## config.mk

```make
export PLATFORM = ihp-sg13g2
export DESIGN_NAME = uart_tx_arbiter
export DESIGN_NICKNAME = d
export VERILOG_FILES = /design/src/rtl/uart_tx_arbiter.sv
export SDC_FILE = /design/constraint.sdc
export NUM_CORES = 1
export LEC_CHECK = 0
export ABC_AREA = 1
export BUFFER_PORTS_ARGS = -buffer_cell sg13g2_buf_2
export CORE_MARGIN = 24
export CORE_UTILIZATION = 50
export DETAILED_ROUTE_END_ITERATION = 8
export GPL_ROUTABILITY_DRIVEN = 0
export PLACE_DENSITY = 0.84
export SYNTH_ARGS = -nofsm -noshare
export SYNTH_HDL_FRONTEND = slang
export SYNTH_SLANG_ARGS = --single-unit
```

## constraint.sdc

```tcl
create_clock -name clk -period 1.3 [get_ports clk]
set_input_delay 0.26 -clock clk [delete_from_list [all_inputs] [get_ports clk]]
set_output_delay 0.26 -clock clk [all_outputs]
set_load 0.03 [all_outputs]
```

## src/rtl/uart_tx_arbiter.sv

```systemverilog
// Round-robin packet arbiter sharing one UART transmit port between N_REQ byte streams.
// An owner keeps the port until its last byte is written or its idle watchdog expires.
module uart_tx_arbiter #(
    parameter int N_REQ   = 4,
    parameter int DBIT    = 8,
    parameter int TIMEOUT = 64
) (
    input  logic                    clk,
    input  logic                    reset,
    input  logic [N_REQ-1:0]        req_valid,
    input  logic [N_REQ-1:0]        req_last,
    input  logic [N_REQ*DBIT-1:0]   req_data,
    output logic [N_REQ-1:0]        req_ready,
    input  logic                    tx_full,
    output logic                    wr_uart,
    output logic [DBIT-1:0]         w_data,
    output logic [N_REQ-1:0]        grant,
    output logic                    busy,
    output logic                    timeout
);

    localparam int PW = $clog2(N_REQ);
    localparam int CW = $clog2(TIMEOUT + 1);

    typedef enum logic {IDLE, XFER} state_t;

    state_t          state, state_n;
    logic [N_REQ-1:0] grant_n;
    logic [PW-1:0]   owner, owner_n;
    logic [PW-1:0]   ptr, ptr_n;
    logic [CW-1:0]   cnt, cnt_n;
    logic            timeout_n;

    logic            own_valid;
    logic            own_last;
    logic            found;
    logic [PW-1:0]   sel;
    logic [PW-1:0]   nxt;

    assign own_valid = |(req_valid & grant);
    assign own_last  = |(req_last & grant);
    assign req_ready = tx_full ? '0 : grant;
    assign wr_uart   = own_valid & ~tx_full;
    assign busy      = (state == XFER);
    assign nxt       = (int'(owner) == N_REQ - 1) ? '0 : owner + 1'b1;

    always_comb begin
        w_data = '0;
        for (int i = 0; i < N_REQ; i++) begin
            if (grant[i]) w_data = w_data | req_data[i*DBIT +: DBIT];
        end
    end

    // first valid requester at or after ptr, wrapping
    always_comb begin
        found = 1'b0;
        sel   = '0;
        for (int k = 0; k < N_REQ; k++) begin
            int j;
            j = int'(ptr) + k;
            if (j >= N_REQ) j = j - N_REQ;
            if (!found && req_valid[j]) begin
                found = 1'b1;
                sel   = PW'(j);
            end
        end
    end

    always_comb begin
        state_n   = state;
        grant_n   = grant;
        owner_n   = owner;
        ptr_n     = ptr;
        cnt_n     = cnt;
        timeout_n = 1'b0;
        unique case (state)
            IDLE: begin
                if (found) begin
                    state_n      = XFER;
                    grant_n      = '0;
                    grant_n[sel] = 1'b1;
                    owner_n      = sel;
                    cnt_n        = '0;
                end
            end
            XFER: begin
                if (own_valid && !tx_full) begin
                    cnt_n = '0;
                    if (own_last) begin
                        state_n = IDLE;
                        grant_n = '0;
                        ptr_n   = nxt;
                    end
                end else if (!own_valid) begin
                    if (cnt == CW'(TIMEOUT - 1)) begin
                        state_n   = IDLE;
                        grant_n   = '0;
                        ptr_n     = nxt;
                        cnt_n     = '0;
                        timeout_n = 1'b1;
                    end else begin
                        cnt_n = cnt + 1'b1;
                    end
                end
            end
            default: state_n = IDLE;
        endcase
    end

    always_ff @(posedge clk or posedge reset) begin
        if (reset) begin
            state   <= IDLE;
            grant   <= '0;
            owner   <= '0;
            ptr     <= '0;
            cnt     <= '0;
            timeout <= 1'b0;
        end else begin
            state   <= state_n;
            grant   <= grant_n;
            owner   <= owner_n;
            ptr     <= ptr_n;
            cnt     <= cnt_n;
            timeout <= timeout_n;
        end
    end

endmodule

```

---- Yosys cells after proc, flatten, opt, wreduce, memory -nomap -nowiden ----
Index checks and enable logic that the tools add are counted.
storage, ports and cells
  register bits ........................... 17
  input bits .............................. 43
  logic and storage cells ................. 114
cells by class
  add/sub/neg operators ................... 9
  magnitude comparators ................... 10
  equal/unequal tests ..................... 8
  multiplexer cells ....................... 57
  bitwise operators ....................... 8
  reduce and logical (&&, ||, !) cells .... 16
operators with widths
  operator               number
  $lt A32 B4 Y1 const B  4
  $mux W32               4
  $mux W8                4
  $mux W7                4
  $mux W4                6
  $or A8 B8 Y8           3
  $mux W1                22
  $mux W2                9
  $pmux W7 S2            1
  $sub A3 B3 Y4 const B  3
  $ge A3 B3 Y1 const B   3
  $and A4 B4 Y4          2
  $bmux W1 S2            4
  $pmux W4 S2            1
  $reduce_and A4 Y1      2
  $reduce_or A4 Y1       2
  $add A7 B1 Y7 const B  1
  $eq A7 B6 Y1 const B   1
  $add A2 B2 Y3 const B  2
  $logic_and A1 B1 Y1    5
  $logic_not A1 Y1       4
  $ne A2 B2 Y1 const B   2
  $reduce_and A2 Y1      2
  $sub A2 B3 Y4 const B  1
  15 further kinds       16

---- Logic depth before layout (Yosys ltp) ----
Gate-level depths: netlist of run 1.
  depth after elaboration ................. 21
  gate-level depth with buffers ........... 13
  gate-level depth less buffers ........... 12

---- Worst setup path after synthesis of run 1 ----
No wires, ideal clock.
  path type ............................... reg2reg
  start ................................... reg grant[3]
  end ..................................... reg grant[0]
  library setup time ...................... 0.121 ns
  data arrival time ....................... 1.114 ns
  data required time ...................... 1.179 ns
  setup slack ............................. 0.065 ns
  stages on the path, launching flop included .. 10
  clock period less this slack ............ 1.235 ns
  cell sequence ........................... dfrbpq_1 inv_1 o21ai_1 nor2_1 nor2_1 nand2_1 nand3_1 nand2_2 nand2_1 nand2_1
between the ends
  word-level cells in the longest chain between the ends .. 5
RTL lines
  item                                                                      RTL line  RTL
  start, declared                                                           17        output logic [N_REQ-1:0] grant,
  start signal, assigned                                                    120       grant <= grant_n;
  $and A4 B4 Y4                                                             40        assign own_valid = |(req_valid & grant);
  $reduce_or A4 Y1                                                          40
  $logic_and A1 B1 Y1                                                       87        if (own_valid && !tx_full) begin
  $ne A3 B1 Y1 (no source line), or another cell as far along               n/a
  $reduce_and A4 Y1 (no source line) / $pmux W4 S2 (equally long branches)  n/a
Several ways; a longest one is shown, not always the timed one.
A chain may end at the register's enable or synchronous reset.

---- Worst setup path in the final report of run 1 ----
  start ................................... reg grant[1]
  end ..................................... out w_data[3]
between the ends
  word-level cells in the longest chain between the ends .. 5
RTL lines
  item           RTL line  RTL
  $mux W8 (*)    50        if (grant[i]) w_data = w_data | req_data[i*DBIT +: DBIT];
  $or A8 B8 Y8   50
  $mux W8 (*)    50
  $or A8 B8 Y8   50
  $mux W8 (*)    50
  end, declared  16        output logic [DBIT-1:0] w_data,
Mark *: on every way between the ends. The rest lies on a longest branch, timed or not.

==> results.sh, run 1 <==
export IMPL_area_growth_synth_to_final_pct=26.0
export IMPL_crit_fanout=8
export IMPL_max_clock_freq_mhz=830
export IMPL_critPathBufInv=3
export IMPL_final_common_cell="nand2_1"
export IMPL_power_switching_w=0.00113
export IMPL_vias_per_cell=5.22
export IMPL_path_clk_slew_ns=0.04
export IMPL_setup_viol=0
export IMPL_fp_dieW_um=118
export IMPL_seq_area_frac_synth=0.343
export IMPL_arrival_ns=0.95
export IMPL_netlist_cell_type_count=23
export IMPL_synth_nets=246
export IMPL_utilization=0.684
export IMPL_status="completed"
export IMPL_rr_worst_depth=9
export IMPL_clk_latency_ns=0.19
export IMPL_worst_setup_path_type="flop to primary output"
export IMPL_critPathSlowestCell="dfrbpq_1"
export IMPL_post_route_period_util=0.927
export IMPL_total_power_w=0.00272
export IMPL_cp_end_kind="primary output"
export IMPL_syn_instance_count=203
export IMPL_metal4_length_um=146
export IMPL_drtIter0Drc=107
export IMPL_leakage_nw=100
export IMPL_antenna_found_initial=0
export IMPL_drv_fanout=0
export IMPL_grt_busiest_layer="Metal2"
export IMPL_route_detailed_drc=0
export IMPL_fin_nets=319
export IMPL_p_int_w=0.00159
export IMPL_hold_viol=0
export IMPL_cts_num_sinks=17
export IMPL_routed_wl_um=6230
export IMPL_cts_buffer_depth=2
export IMPL_min_period_ns=1.21
export IMPL_hp_class="flop to flop"
export IMPL_ir_worst_vdd_mv=8.11
export IMPL_hold_slack_ns=0.297
export IMPL_cts_hold_buf=0
export IMPL_grt_max_degree=9
export IMPL_slew_limit_headroom=0.920
export IMPL_mostFrequentLayoutCells="nand2_1, buf_2, inv_1"
export IMPL_first_global_vias=1413
export IMPL_path_cells="buf_1 -> buf_1 -> nand2_1 -> nand4_1 -> buf_2"
export IMPL_critPathTopFamily="buffers and inverters"
export IMPL_pwr_density_cell_mw_per_mm2=890
export IMPL_holdPathStages=1
export IMPL_fin_worst_skew_ns=0.00747
export IMPL_slew_viol_final=0
export IMPL_dieArea_sq_mm=0.0139
export IMPL_netlist_area_sq_mm=0.00243
export IMPL_core_rowCount=17
export IMPL_cpMostUsedCell="buf_1"
export IMPL_ios=62
export IMPL_fin_setup_tns_ns=0
export IMPL_first_pass_iters=4
export IMPL_grtUsagemetal2=0.188
export IMPL_startpoint_type="flop"
export IMPL_start_util=0.543
export IMPL_tap_cell_count=0
export IMPL_diodes=0
export IMPL_ys_warn_count=1
export IMPL_port_buffers=61
export IMPL_switching_share=0.416
export IMPL_grtUsagemetal3=0.0748
export IMPL_dr_total_vias=1447
export IMPL_avgSynthCellArea_sq_um=12.0
export IMPL_cp_slowest_stage_delay_ns=0.19
export IMPL_grt_use_metal4=0
export IMPL_drive_gt1_frac=0.336
export IMPL_cts_tree="done"
export IMPL_grtUsageTotal=0.0623
export IMPL_clkPwrFrac=0.102
export IMPL_max_cap_violations=0
export IMPL_wl_per_cell_um=22.5
export IMPL_cts_root_buf="buf_4"
export IMPL_synth_ff_type="dfrbpq_1"
export IMPL_ctsHtreeMaxLevel=2
export IMPL_metal3_length_um=2100
export IMPL_cts_buffers=5
export IMPL_worst_slew_pin_transition_ns=0.199
export IMPL_cp_depth=5
export IMPL_power_frac_comb=0.507
export IMPL_drt_metal2_wl_um=3980
export IMPL_dp_hpwl_um=5240
export IMPL_chipHeight_um=118
export IMPL_p_seq_frac=0.391
export IMPL_antenna_left=0
export IMPL_cp_data_required_time_ns=1.04
export IMPL_ys_ff_latch=17
export IMPL_grt_pass1_wl_um=9410
export IMPL_overflow=0
export IMPL_core_area_sq_mm=0.00447
cell usage after synthesis, types with 3 or more instances:
library cell  count  area share
a21oi_1           6       0.022
a21oi_2           3       0.018
buf_1             4       0.012
dfrbpq_1         17        0.34
inv_1            22       0.049
nand2_1          73        0.22
nand2_2          12       0.054
nand3_1           6       0.022
nand4_1          12       0.054
nor2_1           16       0.048
nor2_2            5       0.022
nor2b_1           4       0.015
o21ai_1          10       0.037
flip-flops by register name, summed over array words and instances, names as in the netlist:
register  count
timeout       1
cnt           7
ptr           2
grant         4
owner         2
busy          1
power by group through the flow:
stage | Clock, W | Combinational [W] | Sequential (W)
2_1_floorplan | 0 | 0.00102 | 0.00106
3_3_place_gp | 0 | 0.00134 | 0.00107
3_5_place_dp | 0 | 0.00137 | 0.00107
4_1_cts | 0.000279 | 0.00138 | 0.00106
5_1_grt | 0.000306 | 0.00154 | 0.00108
6_report | 0.000278 | 0.00138 | 0.00106
per-layer routing:
metal,vias to the layer above,share of wire
Metal5,-,0
Metal4,0,0.023
Metal3,29,0.34
Metal2,620,0.64
Metal1,798,-
per-stage QoR:
stage / cell area [sq um] / std cells / worst slack (ns)
6_report: 3060 / 277 / 0.0950
5_1_grt: 3060 / 277 / -0.000885
4_1_cts: 3050 / 276 / 0.0371
3_5_place_dp: 2960 / 268 / 0.0214
3_3_place_gp: 2960 / 268 / 0.0142
2_1_floorplan: 2430 / 203 / 0.0649
final timing paths:
check,from,to,slack (ns)
max,grant[1]$_DFFE_PP0P_,w_data[3],0.09
min,cnt[6]$_DFFE_PP0P_,timeout$_DFF_PP0_,0.30
max reg2reg,ptr[0]$_DFFE_PP0P_,cnt[6]$_DFFE_PP0P_,0.14
min reg2reg,cnt[6]$_DFFE_PP0P_,timeout$_DFF_PP0_,0.30
max in group asynchronous,reset,cnt[5]$_DFFE_PP0P_,0.63
min in group asynchronous,reset,cnt[1]$_DFFE_PP0P_,0.42
timing repair:
action / in CTS / in global routing
setup buffers: 0 / 1
gates cloned: 0 / 0
endpoints found under the setup margin: 1 / 9
gates resized for setup: 1 / 2
layout make-up:
| class | count | area [sq um] |
|---|---|---|
| fillers | 264 | 1410 |
| multi-input cells | 156 | 1350 |
| flip-flops and latches | 17 | 836 |
| repair buffers | 72 | 633 |
| inverters | 24 | 149 |
| clock buffers | 5 | 72.6 |
| clock inverters | 3 | 16.3 |
logic make-up (layout without fill, tap and decap cells):
logic type | Yosys count | in the layout | share of synthesized area
simple gates | 133 | 133 | 0.454
buf+inv | 30 | 104 | 0.102
compound gates | 20 | 20 | 0.0836
flops | 17 | 17 | 0.343
xor+xnor | 3 | 3 | 0.0179
worst register-to-register path, stage delays in order, from the launching register on:
cell      delay [ns]
dfrbpq_2        0.25
buf_1           0.10
nand2_2         0.04
nand2_2         0.07
nor2_2          0.08
a21o_2          0.15
nand2_2         0.15
inv_4           0.05
a21oi_1         0.06
nor2_1          0.09
No activity file was read; power rests on OpenSTA's default activity.
==> run 2, diff against run 1 <==
--- a/config.mk
+++ b/config.mk
@@ -7,8 +7,10 @@
 export LEC_CHECK = 0
 export ABC_AREA = 1
 export BUFFER_PORTS_ARGS = -buffer_cell sg13g2_buf_2
+export CELL_PAD_IN_SITES_DETAIL_PLACEMENT = 1
+export CELL_PAD_IN_SITES_GLOBAL_PLACEMENT = 1
 export CORE_MARGIN = 24
-export CORE_UTILIZATION = 50
+export CORE_UTILIZATION = 36
 export DETAILED_ROUTE_END_ITERATION = 8
 export GPL_ROUTABILITY_DRIVEN = 0
 export PLACE_DENSITY = 0.84
==> run 2 against run 1 <==
- non-clock buffer count unchanged
- fmax increased by 0.24%
- clock-buffer cell count unchanged
- via count increased by 0.48%
- final area increased by 0.71%
- sequential cell count unchanged
- global-route usage decreased by 0.62 points
- die area increased by 22%
- critical path depth unchanged
- clock power about the same
- critical endpoint is now wr_uart
- highest routed layer unchanged
==> results.sh, run 2 (same netlist as run 1, synthesis figures left out) <==
export IMPL_status="completed"
export IMPL_grt_pass1_wl_um=10700
export IMPL_core_rowCount=21
export IMPL_worst_setup_path_type="flop to primary output"
export IMPL_slew_viol_final=0
export IMPL_antenna_left=0
export IMPL_fin_worst_skew_ns=0.00620
export IMPL_path_clk_slew_ns=0.04
export IMPL_crit_start="grant[2]$_DFFE_PP0P_"
export IMPL_routed_wl_um=6960
export IMPL_dr_total_vias=1454
export IMPL_arrival_ns=0.94
export IMPL_hold_viol=0
export IMPL_metal4_length_um=58
export IMPL_ir_worst_vdd_mv=4.39
export IMPL_cts_root_buf="buf_4"
export IMPL_final_area_sq_mm=0.00308
export IMPL_drt_metal2_wl_um=4440
export IMPL_mostFrequentLayoutCells="nand2_1, buf_2, inv_1"
export IMPL_post_route_period_util=0.925
export IMPL_rr_worst_depth=9
export IMPL_critPathBufInv=2
export IMPL_first_pass_iters=4
export IMPL_hp_start="cnt[6]$_DFFE_PP0P_"
export IMPL_cp_slowest_stage_delay_ns=0.24
export IMPL_wl_per_cell_um=25.1
export IMPL_critPathSlowestCell="dfrbpq_1"
export IMPL_tap_cell_count=0
export IMPL_ios=62
export IMPL_ctsHtreeMaxLevel=2
export IMPL_start_util=0.373
export IMPL_holdPathStages=1
export IMPL_metal3_length_um=2460
export IMPL_overflow=0
export IMPL_dpl_cell_area_sq_mm=0.00298
export IMPL_core_area_sq_mm=0.00652
export IMPL_path_cells="inv_1 -> o21ai_1 -> nor2_1 -> nor2_2 -> buf_2"
export IMPL_final_common_cell="nand2_1"
export IMPL_max_cap_violations=0
export IMPL_largest_reg_flops=7
export IMPL_port_buffers=61
export IMPL_drtIter0Drc=64
export IMPL_first_global_vias=1538
export IMPL_drv_fanout=0
export IMPL_chipHeight_um=130
export IMPL_crit_fanout=5
export IMPL_cts_buffer_depth=2
export IMPL_route_detailed_drc=0
export IMPL_regMostFlops="cnt"
export IMPL_worst_slew_pin_transition_ns=0.204
export IMPL_cp_end_kind="primary output"
export IMPL_antenna_found_initial=0
export IMPL_dp_hpwl_um=6010
export IMPL_reg2reg_setup_slack_ns=0.13
export IMPL_min_period_ns=1.20
export IMPL_grt_max_degree=9
export IMPL_reg_top3="cnt x7, grant x4"
export IMPL_total_power_w=0.00279
export IMPL_grt_setup_unrepaired="true"
export IMPL_max_clock_freq_mhz=832
export IMPL_setup_viol=0
export IMPL_cts_buffers=5
export IMPL_cp_data_required_time_ns=1.04
export IMPL_cts_tree="done"
export IMPL_r2r_end="grant[2]$_DFFE_PP0P_"
export IMPL_vias_per_cell=5.25
export IMPL_leakage_nw=198
export IMPL_slew_limit_headroom=0.919
export IMPL_cts_num_sinks=17
export IMPL_diodes=0
export IMPL_area_growth_synth_to_final_pct=26.9
export IMPL_dieArea_sq_mm=0.0169
export IMPL_hp_class="flop to flop"
export IMPL_r2r_start="cnt[0]$_DFFE_PP0P_"
export IMPL_clk_latency_ns=0.19
export IMPL_hold_path_endpoint="timeout$_DFF_PP0_"
export IMPL_fp_dieW_um=130
export IMPL_startpoint_type="flop"
export IMPL_grtUsageTotal=0.0561
export IMPL_drive_gt1_frac=0.347
export IMPL_fin_nets=319
export IMPL_pwr_density_cell_mw_per_mm2=906
export IMPL_critPathTopFamily="flip-flops"
==> run 2: cell count changes in the layout (fill, tap and decap cells not counted) <==
cell / before / now
buf_2: 61 / 63
buf_1: 11 / 8
nor2_1: 15 / 14
dfrbpq_1: 15 / 16
buf_8: 0 / 1
dfrbpq_2: 2 / 1
nor2_2: 6 / 7
==> run 2: power by group <==
part,switching (W),internal (W)
logic,0.000940,0.000526
registers,0.000111,0.000938
clock network,0.000129,0.000148
==> run 2: what timing repair did <==
| item | in CTS | in global routing |
|---|---|---|
| hold buffers | 0 | 0 |
| setup buffers | 0 | 0 |
| resized for setup | 0 | 4 |
| setup endpoints to repair | 0 | 8 |
| endpoints found under the hold margin | 0 | 0 |
==> run 2: through the flow <==
step / TNS [ns] / std cells / utilization / hold WS [ns] / setup WS [ns]
global placement: 0 / 269 / 0.458 / 0.256 / 0.118
finish: 0 / 277 / 0.473 / 0.284 / 0.0979
detailed placement: 0 / 269 / 0.458 / 0.261 / 0.0547
floorplan: 0 / 203 / - / 0.244 / 0.0649
global route: -0.00827 / 277 / 0.473 / 0.310 / -0.00827
CTS: 0 / 277 / 0.471 / 0.289 / 0.0249
==> run 2: worst register-to-register path, stage by stage (launching register included) <==
cell	delay, ns
dfrbpq_1	0.24
nand3_1	0.14
nor2_2	0.10
nand2_1	0.09
nor2_1	0.10
nand3_1	0.13
nand3_1	0.07
nand2_2	0.08
nand2_1	0.05
nand2_1	0.06
==> run 2: cell type report <==
cell class	count	area, sq um
Inverter	24	149
Timing Repair Buffer	72	653
Multi-Input combinational cell	156	1360
Fill cell	521	3430
Sequential cell	17	835
Clock inverter	3	16.3
Clock buffer	5	72.6
==> run 2: how the worst max path moves through the flow <==
stage,slack (ns),to,cells after the start
floorplan,0.06,grant[0]$_DFFE_PP0P_,9
global placement,0.12,grant[0]$_DFFE_PP0P_,10
detailed placement,0.05,cnt[4]$_DFFE_PP0P_,8
CTS,0.02,wr_uart,5
global route,-0.008,wr_uart,5
finish,0.1,wr_uart,5
==> run 2: per-layer routing <==
layer,up-vias,GRT usage,share of wire
Metal1,796,-,-
Metal5,-,0,0
Metal2,650,0.164,0.64
Metal3,8,0.0715,0.35
Metal4,0,0,0.0083
==> run 3, diff against run 2 <==
--- a/config.mk
+++ b/config.mk
@@ -9,11 +9,13 @@
 export BUFFER_PORTS_ARGS = -buffer_cell sg13g2_buf_2
 export CELL_PAD_IN_SITES_DETAIL_PLACEMENT = 1
 export CELL_PAD_IN_SITES_GLOBAL_PLACEMENT = 1
+export CORE_ASPECT_RATIO = 1.25
 export CORE_MARGIN = 24
-export CORE_UTILIZATION = 36
+export CORE_UTILIZATION = 33
+export CTS_BUF_LIST = sg13g2_buf_8
 export DETAILED_ROUTE_END_ITERATION = 8
 export GPL_ROUTABILITY_DRIVEN = 0
-export PLACE_DENSITY = 0.84
+export PLACE_DENSITY = 0.82
 export SYNTH_ARGS = -nofsm -noshare
 export SYNTH_HDL_FRONTEND = slang
 export SYNTH_SLANG_ARGS = --single-unit
==> constraint.sdc (replaced) <==
create_clock -name clk -period 1.05 [get_ports clk]
set_input_delay 0.21 -clock clk [delete_from_list [all_inputs] [get_ports clk]]
set_output_delay 0.21 -clock clk [all_outputs]
set_load 0.03 [all_outputs]
==> run 3 against run 2 <==
- the run now ends with negative setup slack unresolved
- non-clock buffer count increased by 36
- die area increased by 6.0%
- register-to-register slack got worse by 0.25 ns
- sequential power increased by 24%
- global-route usage increased by 0.20 points
- final cell count increased by 13%
- clock power increased by 97%
- critical endpoint is now grant[0]$_DFFE_PP0P_
- largest cell class unchanged
- highest routed layer unchanged
==> results.sh, run 3 (same netlist as run 1, synthesis figures left out) <==
export IMPL_critPathSlowestCell="dfrbpq_2"
export IMPL_worst_setup_path_type="flop to flop"
export IMPL_p_int_w=0.00264
export IMPL_crit_start="ptr[0]$_DFFE_PP0P_"
export IMPL_r2r_end="grant[0]$_DFFE_PP0P_"
export IMPL_first_pass_iters=4
export IMPL_ctsHtreeMaxLevel=2
export IMPL_fp_dieW_um=125
export IMPL_antenna_left=0
export IMPL_p_seq_frac=0.293
export IMPL_max_clock_freq_mhz=858
export IMPL_final_common_cell="buf_2"
export IMPL_cts_num_sinks=17
export IMPL_critPathBufInv=4
export IMPL_drv_fanout=0
export IMPL_diodes=0
export IMPL_slew_limit_headroom=0.900
export IMPL_dieArea_sq_mm=0.0180
export IMPL_route_detailed_drc=0
export IMPL_fin_worst_skew_ns=0.00218
export IMPL_chipHeight_um=144
export IMPL_dp_hpwl_um=5990
export IMPL_antenna_found_initial=0
export IMPL_slew_viol_final=0
export IMPL_grt_use_metal4=0.00134
export IMPL_dr_total_vias=1656
export IMPL_fin_setup_tns_ns=-1.09
export IMPL_cpMostUsedCell="nand2_2"
export IMPL_cts_root_buf="buf_8"
export IMPL_power_frac_comb=0.584
export IMPL_dp_slack_ns=-0.134
export IMPL_grt_busiest_layer="Metal2"
export IMPL_rr_worst_depth=12
export IMPL_cts_hold_buf=0
export IMPL_power_switching_w=0.00181
export IMPL_ir_worst_vdd_mv=16.3
export IMPL_violations="negative setup slack"
export IMPL_clk_latency_ns=0.14
export IMPL_drtIter0Drc=137
export IMPL_cp_data_required_time_ns=1.07
export IMPL_drive_gt1_frac=0.486
export IMPL_arrival_ns=1.18
export IMPL_setup_slack_ns=-0.115
export IMPL_core_rowCount=24
export IMPL_post_route_period_util=1.11
export IMPL_hold_slack_ns=0.279
export IMPL_path_cells="buf_8 -> inv_8 -> nand2_2 -> nand2_2 -> inv_2 -> nand2_2 -> buf_2 -> nand2_2 -> nor2b_2 -> nor2_2 -> nand4_1 -> nand2_1"
export IMPL_grt_setup_unrepaired="true"
export IMPL_cts_buffers=5
export IMPL_area_growth_synth_to_final_pct=53.1
export IMPL_fin_nets=355
export IMPL_first_global_vias=1647
export IMPL_largest_reg_flops=7
export IMPL_hold_viol=0
export IMPL_critPathTopFamily="simple AND/OR/NAND/NOR gates"
export IMPL_grt_pass1_wl_um=11300
export IMPL_path_clk_slew_ns=0.03
export IMPL_ios=62
export IMPL_vias_per_cell=5.29
export IMPL_cts_buffer_depth=2
export IMPL_status="finished, violations left"
export IMPL_routed_wl_um=8500
export IMPL_cp_end_kind="flop"
export IMPL_setup_viol=18
export IMPL_clkPwrFrac=0.123
export IMPL_min_period_ns=1.17
export IMPL_startpoint_type="flop"
export IMPL_wl_per_cell_um=27.2
export IMPL_r2r_start="ptr[0]$_DFFE_PP0P_"
export IMPL_crit_fanout=6
export IMPL_regMostFlops="cnt"
export IMPL_hp_class="flop to flop"
export IMPL_start_util=0.351
export IMPL_mostFrequentLayoutCells="buf_2, nand2_1, nand2_2, buf_1, inv_1"
export IMPL_grtUsagemetal2=0.179
export IMPL_holdPathStages=1
export IMPL_switching_share=0.407
export IMPL_hp_start="cnt[6]$_DFFE_PP0P_"
export IMPL_cts_tree="done"
export IMPL_cp_slowest_stage_delay_ns=0.20
export IMPL_pwr_density_cell_mw_per_mm2=1200
export IMPL_port_buffers=61
export IMPL_grtUsagemetal3=0.0683
export IMPL_reg_top3="cnt x7, grant x4"
export IMPL_reg2reg_setup_slack_ns=-0.12
export IMPL_leakage_nw=189
export IMPL_max_cap_violations=0
export IMPL_overflow=0
export IMPL_tap_cell_count=0
export IMPL_worst_slew_pin_transition_ns=0.250
export IMPL_hold_path_endpoint="timeout$_DFF_PP0_"
export IMPL_grt_max_degree=9
export IMPL_grtUsageTotal=0.0581
export IMPL_core_area_sq_mm=0.00692
run 3: metrics by stage:
step                area [sq um]  cells  power [W]  utilization
floorplan                   2440    203    0.00260            -
global placement            3160    289    0.00323        0.456
detailed placement          3160    289    0.00329        0.456
CTS                         3470    307    0.00410        0.502
global route                3720    313    0.00472        0.537
finish                      3720    313    0.00445        0.537
run 3: repair_timing:
item | CTS | global route
endpoints found under the hold margin | 0 | 0
setup endpoints to repair | 25 | 25
setup buffers | 10 | 10
pin swaps | 14 | 13
resized for setup | 24 | 40
run 3: worst max-delay path by stage:
| stage | end | slack (ns) | depth (start not counted) |
|---|---|---|---|
| final | grant[0]$_DFFE_PP0P_ | -0.12 | 12 |
| after global routing | grant[2]$_DFFE_PP0P_ | -0.21 | 9 |
| after CTS | grant[0]$_DFFE_PP0P_ | -0.05 | 10 |
| after detailed placement | grant[0]$_DFFE_PP0P_ | -0.13 | 9 |
| after global placement | grant[0]$_DFFE_PP0P_ | -0.11 | 9 |
| after floorplan | grant[0]$_DFFE_PP0P_ | 0.003 | 9 |
run 3: power groups by stage:
stage | clock (W) | sequential [W] | combinational [W]
final | 0.000546 | 0.00130 | 0.00260
after floorplan | 0 | 0.00133 | 0.00127
after CTS | 0.000544 | 0.00128 | 0.00227
after global placement | 0 | 0.00128 | 0.00195
after global routing | 0.000583 | 0.00132 | 0.00282
after detailed placement | 0 | 0.00128 | 0.00200
run 3: final cells by class:
cell class | instances | area, sq um
inverter | 24 | 167
fill | 541 | 3200
sequential | 17 | 844
clock buffer | 5 | 118
multi-input combinational | 156 | 1490
timing repair buffer | 108 | 1080
clock inverter | 3 | 16.3
run 3: worst reg2reg max path: cells and delay by family (launching register included):
family                 cells  stage delay (ns)
buffers and inverters      4             0.26
DFF                        1             0.20
and+or+nand+nor            8             0.59
run 3: metal layers:
layer / vias up / wire length (um)
Metal4: 0 / 221
Metal5: - / 0
Metal1: 878 / -
Metal3: 36 / 2680
Metal2: 742 / 5600
